[src/rtl/uart_pkg.sv]
// rtl/uart_pkg.sv - shared widths, depth and FSM state type for the UART TX queue
package uart_pkg;

  localparam int DATA_W        = 8;
  localparam int DEFAULT_DEPTH = 16;

  typedef enum logic [1:0] {
    IDLE,
    REQ,
    WAIT_START,
    WAIT_DONE
  } tx_queue_state_t;

endpackage

[src/rtl/uart_fifo_mem.sv]
// rtl/uart_fifo_mem.sv - SIZE x DEPTH storage, one write port, registered-address read
module uart_fifo_mem
  import uart_pkg::*;
#(
  parameter int SIZE  = DATA_W,
  parameter int DEPTH = DEFAULT_DEPTH,
  parameter int AW    = $clog2(DEPTH)
) (
  input  logic            clk_i,
  input  logic            rst_ni,
  input  logic            we_i,
  input  logic [AW-1:0]   waddr_i,
  input  logic [SIZE-1:0] wdata_i,
  input  logic [AW-1:0]   raddr_i,
  output logic [SIZE-1:0] rdata_o
);

  logic [SIZE-1:0] mem_q [DEPTH];
  logic [AW-1:0]   raddr_q;

  // Storage write; the array itself is never reset.
  always_ff @(posedge clk_i) begin
    if (we_i) begin
      mem_q[waddr_i] <= wdata_i;
    end
  end

  // Read address is captured every cycle; data follows the captured address.
  always_ff @(posedge clk_i or negedge rst_ni) begin
    if (!rst_ni) begin
      raddr_q <= '0;
    end else begin
      raddr_q <= raddr_i;
    end
  end

  assign rdata_o = mem_q[raddr_q];

endmodule

[src/rtl/uart_tx_queue.sv]
// rtl/uart_tx_queue.sv - host byte FIFO feeding a UART transmitter; UART_TX_QUEUE_LEVEL_EN adds the level port
module uart_tx_queue
  import uart_pkg::*;
#(
  parameter int SIZE  = DATA_W,
  parameter int DEPTH = DEFAULT_DEPTH
) (
  input  logic            clk,
  input  logic            reset,
  input  logic [SIZE-1:0] wr_data,
  input  logic            wr_en,
  input  logic            ovf_clr,
  output logic            full,
  output logic            empty,
  output logic            overflow,
  output logic [SIZE-1:0] tx_data,
  output logic            tx_rq,
  input  logic            tx_busy
`ifdef UART_TX_QUEUE_LEVEL_EN
  ,
  output logic [$clog2(DEPTH):0] level
`endif
);

  localparam int AW = $clog2(DEPTH);
  localparam int CW = AW + 1;

  logic [AW-1:0]   wr_ptr_q, wr_ptr_d;
  logic [AW-1:0]   rd_ptr_q, rd_ptr_d;
  logic [CW-1:0]   count_q, count_d;
  logic            full_q, full_d;
  logic            empty_q, empty_d;
  logic            ovf_q, ovf_d;
  logic            head_vld_q, head_vld_d;
  logic            wr_ok;
  logic            pop;
  logic [SIZE-1:0] rd_data;

  tx_queue_state_t state_q, state_d;
  logic [SIZE-1:0] tx_data_q, tx_data_d;
  logic            tx_rq_q, tx_rq_d;

  uart_fifo_mem #(
    .SIZE  (SIZE),
    .DEPTH (DEPTH),
    .AW    (AW)
  ) u_mem (
    .clk_i   (clk),
    .rst_ni  (reset),
    .we_i    (wr_ok),
    .waddr_i (wr_ptr_q),
    .wdata_i (wr_data),
    .raddr_i (rd_ptr_q),
    .rdata_o (rd_data)
  );

  // Pointer, count, flag and sticky-overflow next state.
  // The read address is registered inside the storage, so the head byte is
  // only trusted one cycle after the read pointer settles (head_vld).
  always_comb begin
    wr_ok      = wr_en && !full_q;
    pop        = (state_q == IDLE) && !empty_q && head_vld_q && !tx_busy;
    wr_ptr_d   = wr_ptr_q + AW'(wr_ok);
    rd_ptr_d   = rd_ptr_q + AW'(pop);
    count_d    = count_q + CW'(wr_ok) - CW'(pop);
    empty_d    = (count_d == '0);
    full_d     = (count_d == CW'(DEPTH));
    head_vld_d = (count_q != '0) && !pop;
    ovf_d      = ovf_q;
    if (ovf_clr) begin
      ovf_d = 1'b0;
    end
    if (wr_en && full_q) begin
      ovf_d = 1'b1;
    end
  end

  // FIFO bookkeeping registers.
  always_ff @(posedge clk or negedge reset) begin
    if (!reset) begin
      wr_ptr_q   <= '0;
      rd_ptr_q   <= '0;
      count_q    <= '0;
      empty_q    <= 1'b1;
      full_q     <= 1'b0;
      ovf_q      <= 1'b0;
      head_vld_q <= 1'b0;
    end else begin
      wr_ptr_q   <= wr_ptr_d;
      rd_ptr_q   <= rd_ptr_d;
      count_q    <= count_d;
      empty_q    <= empty_d;
      full_q     <= full_d;
      ovf_q      <= ovf_d;
      head_vld_q <= head_vld_d;
    end
  end

  // Handshake FSM next state: one request per byte, then wait for a full busy cycle.
  always_comb begin
    state_d   = state_q;
    tx_rq_d   = 1'b0;
    tx_data_d = tx_data_q;
    case (state_q)
      IDLE: begin
        if (pop) begin
          tx_data_d = rd_data;
          tx_rq_d   = 1'b1;
          state_d   = REQ;
        end
      end
      REQ: begin
        state_d = WAIT_START;
      end
      WAIT_START: begin
        if (tx_busy) begin
          state_d = WAIT_DONE;
        end
      end
      WAIT_DONE: begin
        if (!tx_busy) begin
          state_d = IDLE;
        end
      end
      default: begin
        state_d = IDLE;
      end
    endcase
  end

  // FSM state and transmitter-facing registers.
  always_ff @(posedge clk or negedge reset) begin
    if (!reset) begin
      state_q   <= IDLE;
      tx_data_q <= '0;
      tx_rq_q   <= 1'b0;
    end else begin
      state_q   <= state_d;
      tx_data_q <= tx_data_d;
      tx_rq_q   <= tx_rq_d;
    end
  end

  assign full     = full_q;
  assign empty    = empty_q;
  assign overflow = ovf_q;
  assign tx_data  = tx_data_q;
  assign tx_rq    = tx_rq_q;

`ifdef UART_TX_QUEUE_LEVEL_EN
  assign level = count_q;
`endif

endmodule

[config.mk]
export PLATFORM = ihp-sg13g2
export DESIGN_NAME = uart_tx_queue
export DESIGN_NICKNAME = d
export VERILOG_FILES = /design/src/rtl/uart_pkg.sv /design/src/rtl/uart_fifo_mem.sv /design/src/rtl/uart_tx_queue.sv
export SDC_FILE = /design/constraint.sdc
export NUM_CORES = 1
export LEC_CHECK = 0
export BUFFER_PORTS_ARGS = -buffer_cell sg13g2_buf_4
export CAP_MARGIN = 20
export CORE_ASPECT_RATIO = 0.8
export CORE_MARGIN = 20
export CORE_UTILIZATION = 60
export DETAILED_ROUTE_END_ITERATION = 16
export GPL_TIMING_DRIVEN = 1
export MAX_ROUTING_LAYER = Metal4
export PLACE_DENSITY = 0.9
export SLEW_MARGIN = 20
export SYNTH_ARGS = -nofsm -noshare
export SYNTH_HDL_FRONTEND = slang
export SYNTH_SLANG_ARGS = --single-unit
[constraint.sdc]
create_clock -name clk -period 1.5 [get_ports clk]
set_input_delay 0.075 -clock clk [delete_from_list [all_inputs] [get_ports clk]]
set_output_delay 0.075 -clock clk [all_outputs]
set_load 0.005 [all_outputs]
# Yosys cells after proc, flatten, opt, wreduce, memory -nomap -nowiden
# Memories as Yosys holds them, arrays and structs flattened. A register that Yosys moved wholly into a read port is not among the register bits.
# Cells that the tools add are included.
# W data, S select, Z words.
# totals
regBits	24
mem_bits_rw	128
input_bits	13
output_inout_bits	12
wordCells	49
memories	1
# op_classes
n_addsub	4
n_eq_ne	7
n_mux	10
reduce_logical	17
# mem_list
name	words	width	read_ports	rd_ports_with_merged_regs	wr	line	source
u_mem.mem_q	16	8	1	1	1	uart_fifo_mem.sv:18	logic [SIZE-1:0] mem_q [DEPTH];
# op_table
operator	n
$add A4 B1 Y4	2
$pmux W2 S4	1
$logic_and A1 B1 Y1	6
$mux W1	6
$mux W2	3
$ne A2 B2 Y1 const B	3
$add A5 B1 Y5	1
$eq A5 B5 Y1 const B	1
$logic_not A1 Y1	5
$logic_not A5 Y1	1
$reduce_bool A5 Y1	1
$sub A5 B1 Y5	1
$eq A2 B2 Y1 const B	2
$reduce_and A3 Y1	1
$eq A2 B1 Y1 const B	1
$logic_not A2 Y1	1
$reduce_and A2 Y1	1
$reduce_bool A2 Y1	1

# Depth between registers and ports, before layout
# Gate-level depths: netlist (run 1).
# logic_depth
ltp_word	6
mapped_depth	7
ltp_nobuf	6

# Modules after synthesis
# Synthesis (run 1) repeated with hierarchy kept, for this count alone.
# unflattened
hier_cells	485
hier_area_um2	13288.0
# modules_own_cells
mod	n_inst	cells_per_inst	area_each_um2	seq_area_each_um2
uart_fifo_mem	1	390	11118.0	6466.5
uart_tx_queue	1	95	2169.9	1371.7

# Worst setup path after synthesis (run 1)
# Ideal clock, no wire load.
# synth_path
path_type	register to register
start	register u_mem.raddr_q[0]
end	register tx_data_q[2] (netlist: tx_data[2]) (read register of u_mem.mem_q)
setup_ns	0.119
arrival_ns	0.920
required_time_ns	1.381
slack_ns	0.461
path_stages_with_launch	8
n_path_buf	2
synth_period_minus_slack_ns	1.039
cell_sequence	dfrbpq_1 buf_2 buf_8 mux4_1 nor2b_1 a21oi_1 a21oi_1 a21o_1
# synth_rtl
item	line	source
from (decl)	uart_fifo_mem.sv:19	logic [AW-1:0] raddr_q;
from (signal assigned)	uart_fifo_mem.sv:33	raddr_q <= raddr_i;
to (decl)	uart_tx_queue.sv:40	logic [SIZE-1:0] tx_data_q, tx_data_d;

==> results.yml, run 1 <==
clock_tree:
  clkSinkCount: 160
  clock_latency_ns: 0.37
  clk_pin_slew_ns: 0.03
  clk_path_buf_depth: 3
  numCtsBuffers: 49
  post-cts-setup-buffers: 0
  cts_tree: "done"
  root_buffer: "buf_8"
  h-tree-depth: 5
status:
  violations: "fanout limit"
  status: "complete, but fails checks"
drt:
  drc_errors: 0
  dr.pass1.iters: 6
  drt-initial-drc-count: 216
  wl_per_cell_microns: 32.8
  vias: 4561
  routed_wl_microns: 23700
  antenna_left: 0
  vias_per_cell: 6.32
synth:
  synth_compound_area_share_pct: 2.46
  yosysUniqueCellTypes: 35
  yosysSeqAreaShare_pct: 58.7
  syn-cell-area_sq_um: 13300
  synthXorXnorAreaFrac_pct: 1.30
  synthCells: 506
  ys_seq_elements: 160
  postSynthAreaPerCell_sq_um: 26.4
  synthSimpleGateAreaFrac_pct: 4.61
  synth_comb_area_leader: "multiplexers"
  ys_warn_count: 1
  synth_mux_area_share_pct: 27.9
  ys.flop_type: "dfrbpq_1"
job:
  cap_violations: 0
critical_path:
  r2r_start: "u_mem.raddr_q[0]"
  endpoint_kind: "register"
  crit_chain: "buf_1 -> mux4_1 -> or2_1 -> o21ai_1 -> a21oi_1 -> mux2_1"
  critPathBufInv: 1
  critPathLaunch: "u_mem.raddr_q[0]"
  cp_top_family: "multiplexers"
  critPathArrivalTime_ns: 1.58
  cp.depth: 6
  slowest_stage: "mux4_1"
  reg2reg_depth: 6
  critPathLaunchType: "register"
  crit_required_ns: 1.74
  crit_fanout: 7
  crit_type: "register to register"
  slowest_delay_ns: 0.29
worst_hold_path:
  hold_depth: 3
  hold_path_startpoint: "wr_data[3]"
  hold_path.class: "input pin to register"
grt:
  grt_pass1_vias: 4837
  grt_start_max_net_pins: 17
  grt_remaining_overflow: 0
  track_usage_pct: 12.3
  grt_pass1_wl_microns: 36300
  antenna_found_initial: 0
sta:
  period_needed_ns: 1.34
  final.setup.tns_ns: 0
  setup_viol: 0
  hold_violations: 0
  fin_skew_ns: 0.00739
  holdWs_ns: 0.0893
  drv_slew: 0
  worst_pin_slew_ns: 0.345
  fmax_ghz: 0.748
  slew_headroom_pct: 86.2
  rsz0062_at_grt: "no"
  fanout_violations: 1
  fin_crit_sh_pct: 89.1
layout:
  antennaDiodeCount: 0
  layout_common_cells: "160 x dfrbpq_1, 138 x mux2_1, 128 x tiehi"
  fill_cells: 740
  drive_gt1_share_pct: 13.3
  area_delta_synth_final_pct: 21.2
  multi_input_area_sq_um: 4840
  final_common_cell: "dfrbpq_1"
  nets: 737
  seq_area_sq_um: 7840
placement:
  hpwl_microns: 16000
  gp_congestion: 0.573
  io_buffers: 24
floorplanning:
  nWellTaps: 0
  die-area_sq_um: 35900
  core_region_area_sq_um: 21400
  die_x_microns: 207
  rows: 34
  die_h_microns: 173
  io_pins: 25
  initial_core_util_pct: 62.4
pwr:
  ir_drop_v: 0.00820
  leakage_nw: 474
  p_per_area_nw_per_um2: 1090
-- Yosys cell counts (2+ instances only) --
cell      number  share of area (%)
buf_4         17                1.8
o21ai_1       14               0.95
nand2_1        7               0.38
a21oi_1       17                1.2
nand3_1        5               0.34
or2_1          8               0.54
nor2b_1        9               0.61
inv_1          8               0.33
dfrbpq_1     160                 59
nand4_1        3               0.24
xnor2_1        9               0.98
buf_1         18               0.98
nor3_1         8               0.54
mux2_1       138                 19
a21o_1         2               0.19
a22oi_1        2               0.16
buf_8          4               0.71
nor2_1        11               0.60
xor2_1         3               0.33
nand2b_1       3               0.20
buf_2         15                1.0
mux4_1        32                9.1
-- registers in the layout, summed over array words and instances (netlist names) --
register,cells
count_q,5
rd_ptr_q,4
head_vld_q,1
u_mem.raddr_q,4
tx_data,8
empty,1
tx_rq,1
wr_ptr_q,4
u_mem.mem_q,128
state_q,2
overflow,1
full,1
-- routing by layer --
layer	up-vias	wire [microns]	global-route usage, %
Metal1	2279	-	-
Metal2	2181	13000	22.8
Metal3	101	10100	13.7
Metal5	-	0	-
Metal4	0	629	0
-- cell families (layout without fill, tap and decap cells) --
| kind of cell | Yosys count | count (layout) |
|---|---|---|
| mux | 170 | 170 |
| flops | 160 | 160 |
| simple gates | 65 | 65 |
| buf+inv | 63 | 152 |
| compound gates | 35 | 35 |
| xor+xnor | 12 | 12 |
| other cells | 1 | 128 |
-- tightest hold or removal path: stages --
cell and delay, ns:
buf_4 0.06, buf_1 0.14, mux2_1 0.14
-- where the power goes --
group          switching [mW]  internal (mW)
sequential              0.868           8.45
clock                    1.42           3.16
combinational            1.42           2.34
-- area by class of cell --
type,instances,share of cell area [%]
sequential,160,48.4
multi-input combinational,282,29.9
clock buffer,49,9.29
timing repair buffer,94,6.28
tie,128,5.74
inverter,9,0.336
-- final timing paths --
kind / endpoint / slack [ns]
setup / recovery: tx_data[0] / 0.16
hold / removal: u_mem.mem_q[8][3] / 0.09
setup reg to reg: tx_data[0] / 0.16
hold reg to reg: u_mem.raddr_q[3] / 0.22
max in group asynchronous: u_mem.raddr_q[0] / 0.71
min in group asynchronous: state_q[1] / 0.30
-- through the flow --
step	utilization (%)	worst slack [ns]	power, mW	area (sq um)	cells
final	75.6	0.163	17.7	16200	722
after floorplan	-	0.461	12.0	14300	633
after global routing	75.6	0.0355	18.2	16200	722
after global placement	67.7	0.245	12.7	14500	662
after CTS	75.6	0.154	17.6	16200	722
after detailed placement	67.7	0.187	13.0	14500	662
-- what timing repair did --
action / in CTS / in global routing
endpoints found under the hold margin: 18 / 0
hold buffers: 11 / 0
gates resized for setup: 0 / 0
Power figures use the tool's default switching activity.
==> inputs of run 2 (changes only) <==
--- a/config.mk
+++ b/config.mk
@@ -14,6 +14,7 @@
 export GPL_TIMING_DRIVEN = 1
 export MAX_ROUTING_LAYER = Metal4
 export PLACE_DENSITY = 0.9
+export REMOVE_ABC_BUFFERS = 1
 export SLEW_MARGIN = 20
 export SYNTH_ARGS = -nofsm -noshare
 export SYNTH_HDL_FRONTEND = slang
==> run 2 against run 1 <==
Compared with the run above:
- the flow still finishes with violations (fanout limit)
- critical path depth down 1
- non-clock buffer count is 3 higher
- global-route usage is 0.71 points higher
- die area did not move
- via count up 2.2%
- power increased by 0.85%
- critical path type unchanged
==> results.yml, run 2 (synthesized netlist as in run 1, its figures left out) <==
clock_tree:
  clk_path_buf_depth: 3
  cts_resized: 0
  clock_latency_ns: 0.37
  numCtsBuffers: 49
  root_buffer: "buf_8"
  cts_tree: "done"
  clk_pin_slew_ns: 0.03
  clkSinkCount: 160
  post-cts-setup-buffers: 0
  h-tree-depth: 5
sta:
  period_needed_ns: 1.37
  fanout_violations: 1
  rsz0062_at_grt: "no"
  worst_pin_slew_ns: 0.316
  drv_slew: 0
  setup_viol: 0
  fin_crit_sh_pct: 91.4
  final.setup.tns_ns: 0
  fin_ws_ns: 0.129
  hold_violations: 0
  slew_headroom_pct: 87.4
  fmax_ghz: 0.729
  fin_skew_ns: 0.00577
drt:
  antenna_left: 0
  route.metal3.wl_microns: 10400
  routed_wl_microns: 24700
  drt-metal2-wl_microns: 12800
  vias_per_cell: 6.43
  drc_errors: 0
  drt-initial-drc-count: 271
  dr_wl_metal4_microns: 1430
  dr.pass1.iters: 5
  vias: 4662
  wl_per_cell_microns: 34.0
layout:
  drive_gt1_share_pct: 13.4
  max_flop_register: "u_mem.mem_q"
  final_common_cell: "dfrbpq_1"
  layout_common_cells: "160 x dfrbpq_1, 138 x mux2_1, 128 x tiehi"
  nets: 740
  layout.cells.non_filler: 725
  area_delta_synth_final_pct: 21.5
  fill_cells: 747
  post-route-util_pct: 75.7
  largest_reg_flops: 128
  antennaDiodeCount: 0
critical_path:
  critPathLaunchType: "register"
  crit_type: "register to register"
  critPathArrivalTime_ns: 1.62
  crit_fanout: 8
  endpoint_kind: "register"
  crit_required_ns: 1.74
  reg2reg_depth: 5
grt:
  track_usage_pct: 13.0
  grt_start_max_net_pins: 17
  grt_pass1_wl_microns: 37800
  grt_pass1_vias: 5010
  antenna_found_initial: 0
  grt_remaining_overflow: 0
floorplanning:
  die-area_sq_um: 35900
  io_pins: 25
  nWellTaps: 0
  initial_core_util_pct: 62.4
  die_h_microns: 173
  die_x_microns: 207
  core_region_area_sq_um: 21400
  rows: 34
worst_hold_path:
  hold_depth: 3
  hold_path.class: "input pin to register"
placement:
  gp_congestion: 0.591
  hpwl_microns: 17200
  place_ws_ns: 0.187
  placed_cells: 667
  io_buffers: 24
status:
  status: "complete, but fails checks"
  violations: "fanout limit"
pwr:
  ir_drop_v: 0.0118
  leakage_nw: 472
  p_total_mw: 17.8
  p_per_area_nw_per_um2: 1100
job:
  cap_violations: 0
==> run 2: cell count changes in the layout (fill, tap and decap cells not counted) <==
cell | before | now
buf_1 | 42 | 46
buf_2 | 15 | 13
buf_4 | 24 | 26
dlygate4sd3_1 | 11 | 9
buf_8 | 35 | 36
==> run 2: worst paths after layout <==
check / start / to / slack [ns]
min reg2reg: rd_ptr_q[3] / u_mem.raddr_q[3] / 0.22
max in group asynchronous: reset / tx_data[1] / 0.71
min in group asynchronous: reset / count_q[1] / 0.31
min: wr_data[4] / u_mem.mem_q[2][4] / 0.09
max: full / u_mem.mem_q[15][6] / 0.13
max reg2reg: full / u_mem.mem_q[15][6] / 0.13
==> run 2: where the power goes <==
part	total [mW]	internal, mW	switching, mW
Sequential	9.34	8.45	0.886
Combinational	3.90	2.39	1.51
Clock	4.57	3.16	1.41
==> run 2: final cells by class <==
| class | instances | area (sq um) | share of cell area (%) |
|---|---|---|---|
| Sequential cell | 160 | 7840 | 48.3 |
| Multi-Input combinational cell | 282 | 4840 | 29.9 |
| Clock buffer | 49 | 1500 | 9.28 |
| Timing Repair Buffer | 97 | 1050 | 6.46 |
| Tie cell | 128 | 929 | 5.73 |
| Inverter | 9 | 54.4 | 0.336 |
==> run 2: metal layers <==
metal   vias up  share of wire, %  global-route usage (%)
Metal5        -                 0                       -
Metal4        0               5.8                   0.562
Metal3      153                42                    14.5
Metal2     2225                52                    23.5
Metal1     2284                 -                       -
==> run 2: repair_timing <==
item	in CTS	in global routing
hold endpoints to repair	25	0
endpoints found under the setup margin	0	1
hold buffers	9	0
==> run 2: metrics by stage <==
step           instance area (sq um)  hold slack (ns)
6_report                       16200           0.0910
3_5_place_dp                   14600            0.219
2_1_floorplan                  13700            0.172
3_3_place_gp                   14600            0.210
4_1_cts                        16200           0.0700
5_1_grt                        16200           0.0680
==> run 2: critical path, stage by stage, from the launching register on <==
cell and delay, ns:
dfrbpq_1 0.21, nor2b_2 0.13, nand3_1 0.27, nor2_1 0.11, buf_1 0.29, mux2_1 0.24
==> inputs of run 3 (changes only) <==
--- a/config.mk
+++ b/config.mk
@@ -13,7 +13,7 @@
 export DETAILED_ROUTE_END_ITERATION = 16
 export GPL_TIMING_DRIVEN = 1
 export MAX_ROUTING_LAYER = Metal4
-export PLACE_DENSITY = 0.9
+export PLACE_DENSITY_LB_ADDON = 0.3
 export REMOVE_ABC_BUFFERS = 1
 export SLEW_MARGIN = 20
 export SYNTH_ARGS = -nofsm -noshare
==> run 3 against run 2 <==
Compared with the run above:
- routed wire length is 6.1% lower
- power shrank 0.34%
- sequential share of layout area decreased by 0.12 points
- largest power group unchanged
- highest routed layer unchanged
- the run still ends with fanout limit unresolved
==> results.yml, run 3 (synthesized netlist as in run 1, its figures left out) <==
status:
  status: "complete, but fails checks"
  violations: "fanout limit"
sta:
  setup_viol: 0
  slew_headroom_pct: 84.9
  period_needed_ns: 1.32
  fmax_ghz: 0.758
  rsz0062_at_grt: "no"
  hold_violations: 0
  fin_skew_ns: 0.0152
  fin_ws_ns: 0.180
  fin_crit_sh_pct: 88.0
  holdWs_ns: 0.102
  worst_pin_slew_ns: 0.379
  fanout_violations: 1
  final.setup.tns_ns: 0
  drv_slew: 0
pwr:
  p_switching_mw: 3.72
  seq_power_share_pct: 52.6
  clockPowerShare_pct: 25.7
  ir_drop_v: 0.0146
  p_int_mw: 14.0
  leakage_nw: 464
  netSwitchingFraction_pct: 21.0
  p_comb_share_pct: 21.8
  p_per_area_nw_per_um2: 1090
  p_total_mw: 17.7
drt:
  drt-initial-drc-count: 202
  routed_wl_microns: 23200
  vias_per_cell: 6.05
  route.metal3.wl_microns: 10700
  drc_errors: 0
  dr.pass1.iters: 4
  wl_per_cell_microns: 31.8
  vias: 4411
  antenna_left: 0
  dr_wl_metal4_microns: 372
  drt-metal2-wl_microns: 12100
placement:
  hpwl_microns: 17000
  io_buffers: 24
  place_ws_ns: 0.208
  gp_congestion: 0.571
grt:
  grt_pass1_wl_microns: 36100
  grt_remaining_overflow: 0
  grt_pass1_vias: 4915
  use_metal2_pct: 20.9
  track_usage_pct: 12.3
  use_metal3_pct: 15.2
  antenna_found_initial: 0
  top_usage_layer: "Metal2"
  grt_start_max_net_pins: 17
  metal4_usage_pct: 0.110
layout:
  drive_gt1_share_pct: 13.3
  largest_reg_flops: 128
  final_common_cell: "dfrbpq_1"
  post-route-util_pct: 75.9
  layout_common_cells: "160 x dfrbpq_1, 138 x mux2_1, 128 x tiehi"
  area_delta_synth_final_pct: 21.8
  max_flop_register: "u_mem.mem_q"
  nets: 744
  antennaDiodeCount: 0
worst_hold_path:
  hold_path.class: "input pin to register"
clock_tree:
  post-cts-setup-buffers: 0
  cts_resized: 0
  clk_pin_slew_ns: 0.03
  holdBufCountCts: 11
  clkSinkCount: 160
  clk_path_buf_depth: 3
  root_buffer: "buf_8"
  clock_latency_ns: 0.38
  h-tree-depth: 5
  cts_tree: "done"
  numCtsBuffers: 49
critical_path:
  crit_required_ns: 1.75
  reg2reg_depth: 5
  crit_type: "register to register"
  critPathArrivalTime_ns: 1.57
  cp.depth: 5
  critPathBufInv: 1
  critPathLaunchType: "register"
  cp_top_family: "simple AND/OR/NAND/NOR gates"
  r2r-end: "u_mem.mem_q[2][6]"
  rrSetupSlack_ns: 0.18
  r2r_start: "full"
  slowest_stage: "or3_1"
  crit_fanout: 8
  endpoint_kind: "register"
  slowest_delay_ns: 0.34
  critPathLaunch: "full"
  crit_chain: "nor2b_2 -> buf_1 -> nand3_1 -> or3_1 -> mux2_1"
  endpoint: "u_mem.mem_q[2][6]"
job:
  cap_violations: 0
floorplanning:
  die_h_microns: 173
  die-area_sq_um: 35900
  initial_core_util_pct: 62.4
  rows: 34
  core_region_area_sq_um: 21400
  nWellTaps: 0
  io_pins: 25
  die_x_microns: 207
run 3: changes by cell type in the layout (fill, tap and decap cells not counted):
cell	delta
dlygate4sd3_1	+2
buf_4	-1
buf_2	+1
buf_1	+2
run 3: power groups by stage:
| stage | Sequential (mW) | Combinational (mW) | Clock, mW |
|---|---|---|---|
| after floorplan | 9.18 | 2.67 | 0 |
| after global placement | 9.28 | 3.69 | 0 |
| after detailed placement | 9.36 | 3.78 | 0 |
| after CTS | 9.33 | 3.87 | 4.57 |
| after global routing | 9.48 | 4.13 | 4.76 |
| final | 9.33 | 3.86 | 4.55 |
run 3: worst min-delay path by stage:
stage                     start                 end  slack (ns)  cells past startpoint
floorplan                 reset          count_q[0]        0.17                      0
global placement    rd_ptr_q[2]    u_mem.raddr_q[2]        0.22                      0
detailed placement  rd_ptr_q[1]    u_mem.raddr_q[1]        0.23                      0
CTS                  wr_data[1]   u_mem.mem_q[1][1]        0.09                      3
global route         wr_data[1]   u_mem.mem_q[1][1]         0.1                      3
finish               wr_data[1]  u_mem.mem_q[13][1]        0.10                      3
run 3: final cells by class:
type                    instances  area [sq um]
tie cells                     128           929
repair buffers                101          1090
clock buffers                  49          1500
inverters                       9          54.4
multi-input cells             282          4840
fillers                       776          5150
flip-flops and latches        160          7840
run 3: stage by stage:
step / area, sq um / std cells
2_1_floorplan: 13700 / 579
3_3_place_gp: 14600 / 669
3_5_place_dp: 14600 / 669
4_1_cts: 16300 / 729
5_1_grt: 16300 / 729
6_report: 16300 / 729
run 3: worst register-to-register path: cells and delay by family (launching register included):
kind	cells	stage delay, ns
muxes	1	0.20
buffers and inverters	1	0.18
DFF	1	0.20
and+or+nand+nor	3	0.64
run 3: layer usage:
metal   share of wire [%]  vias to the layer above
Metal1                  -                     2301
Metal2                 52                     2060
Metal3                 46                       50
Metal4                1.6                        0
Metal5                  0                        -
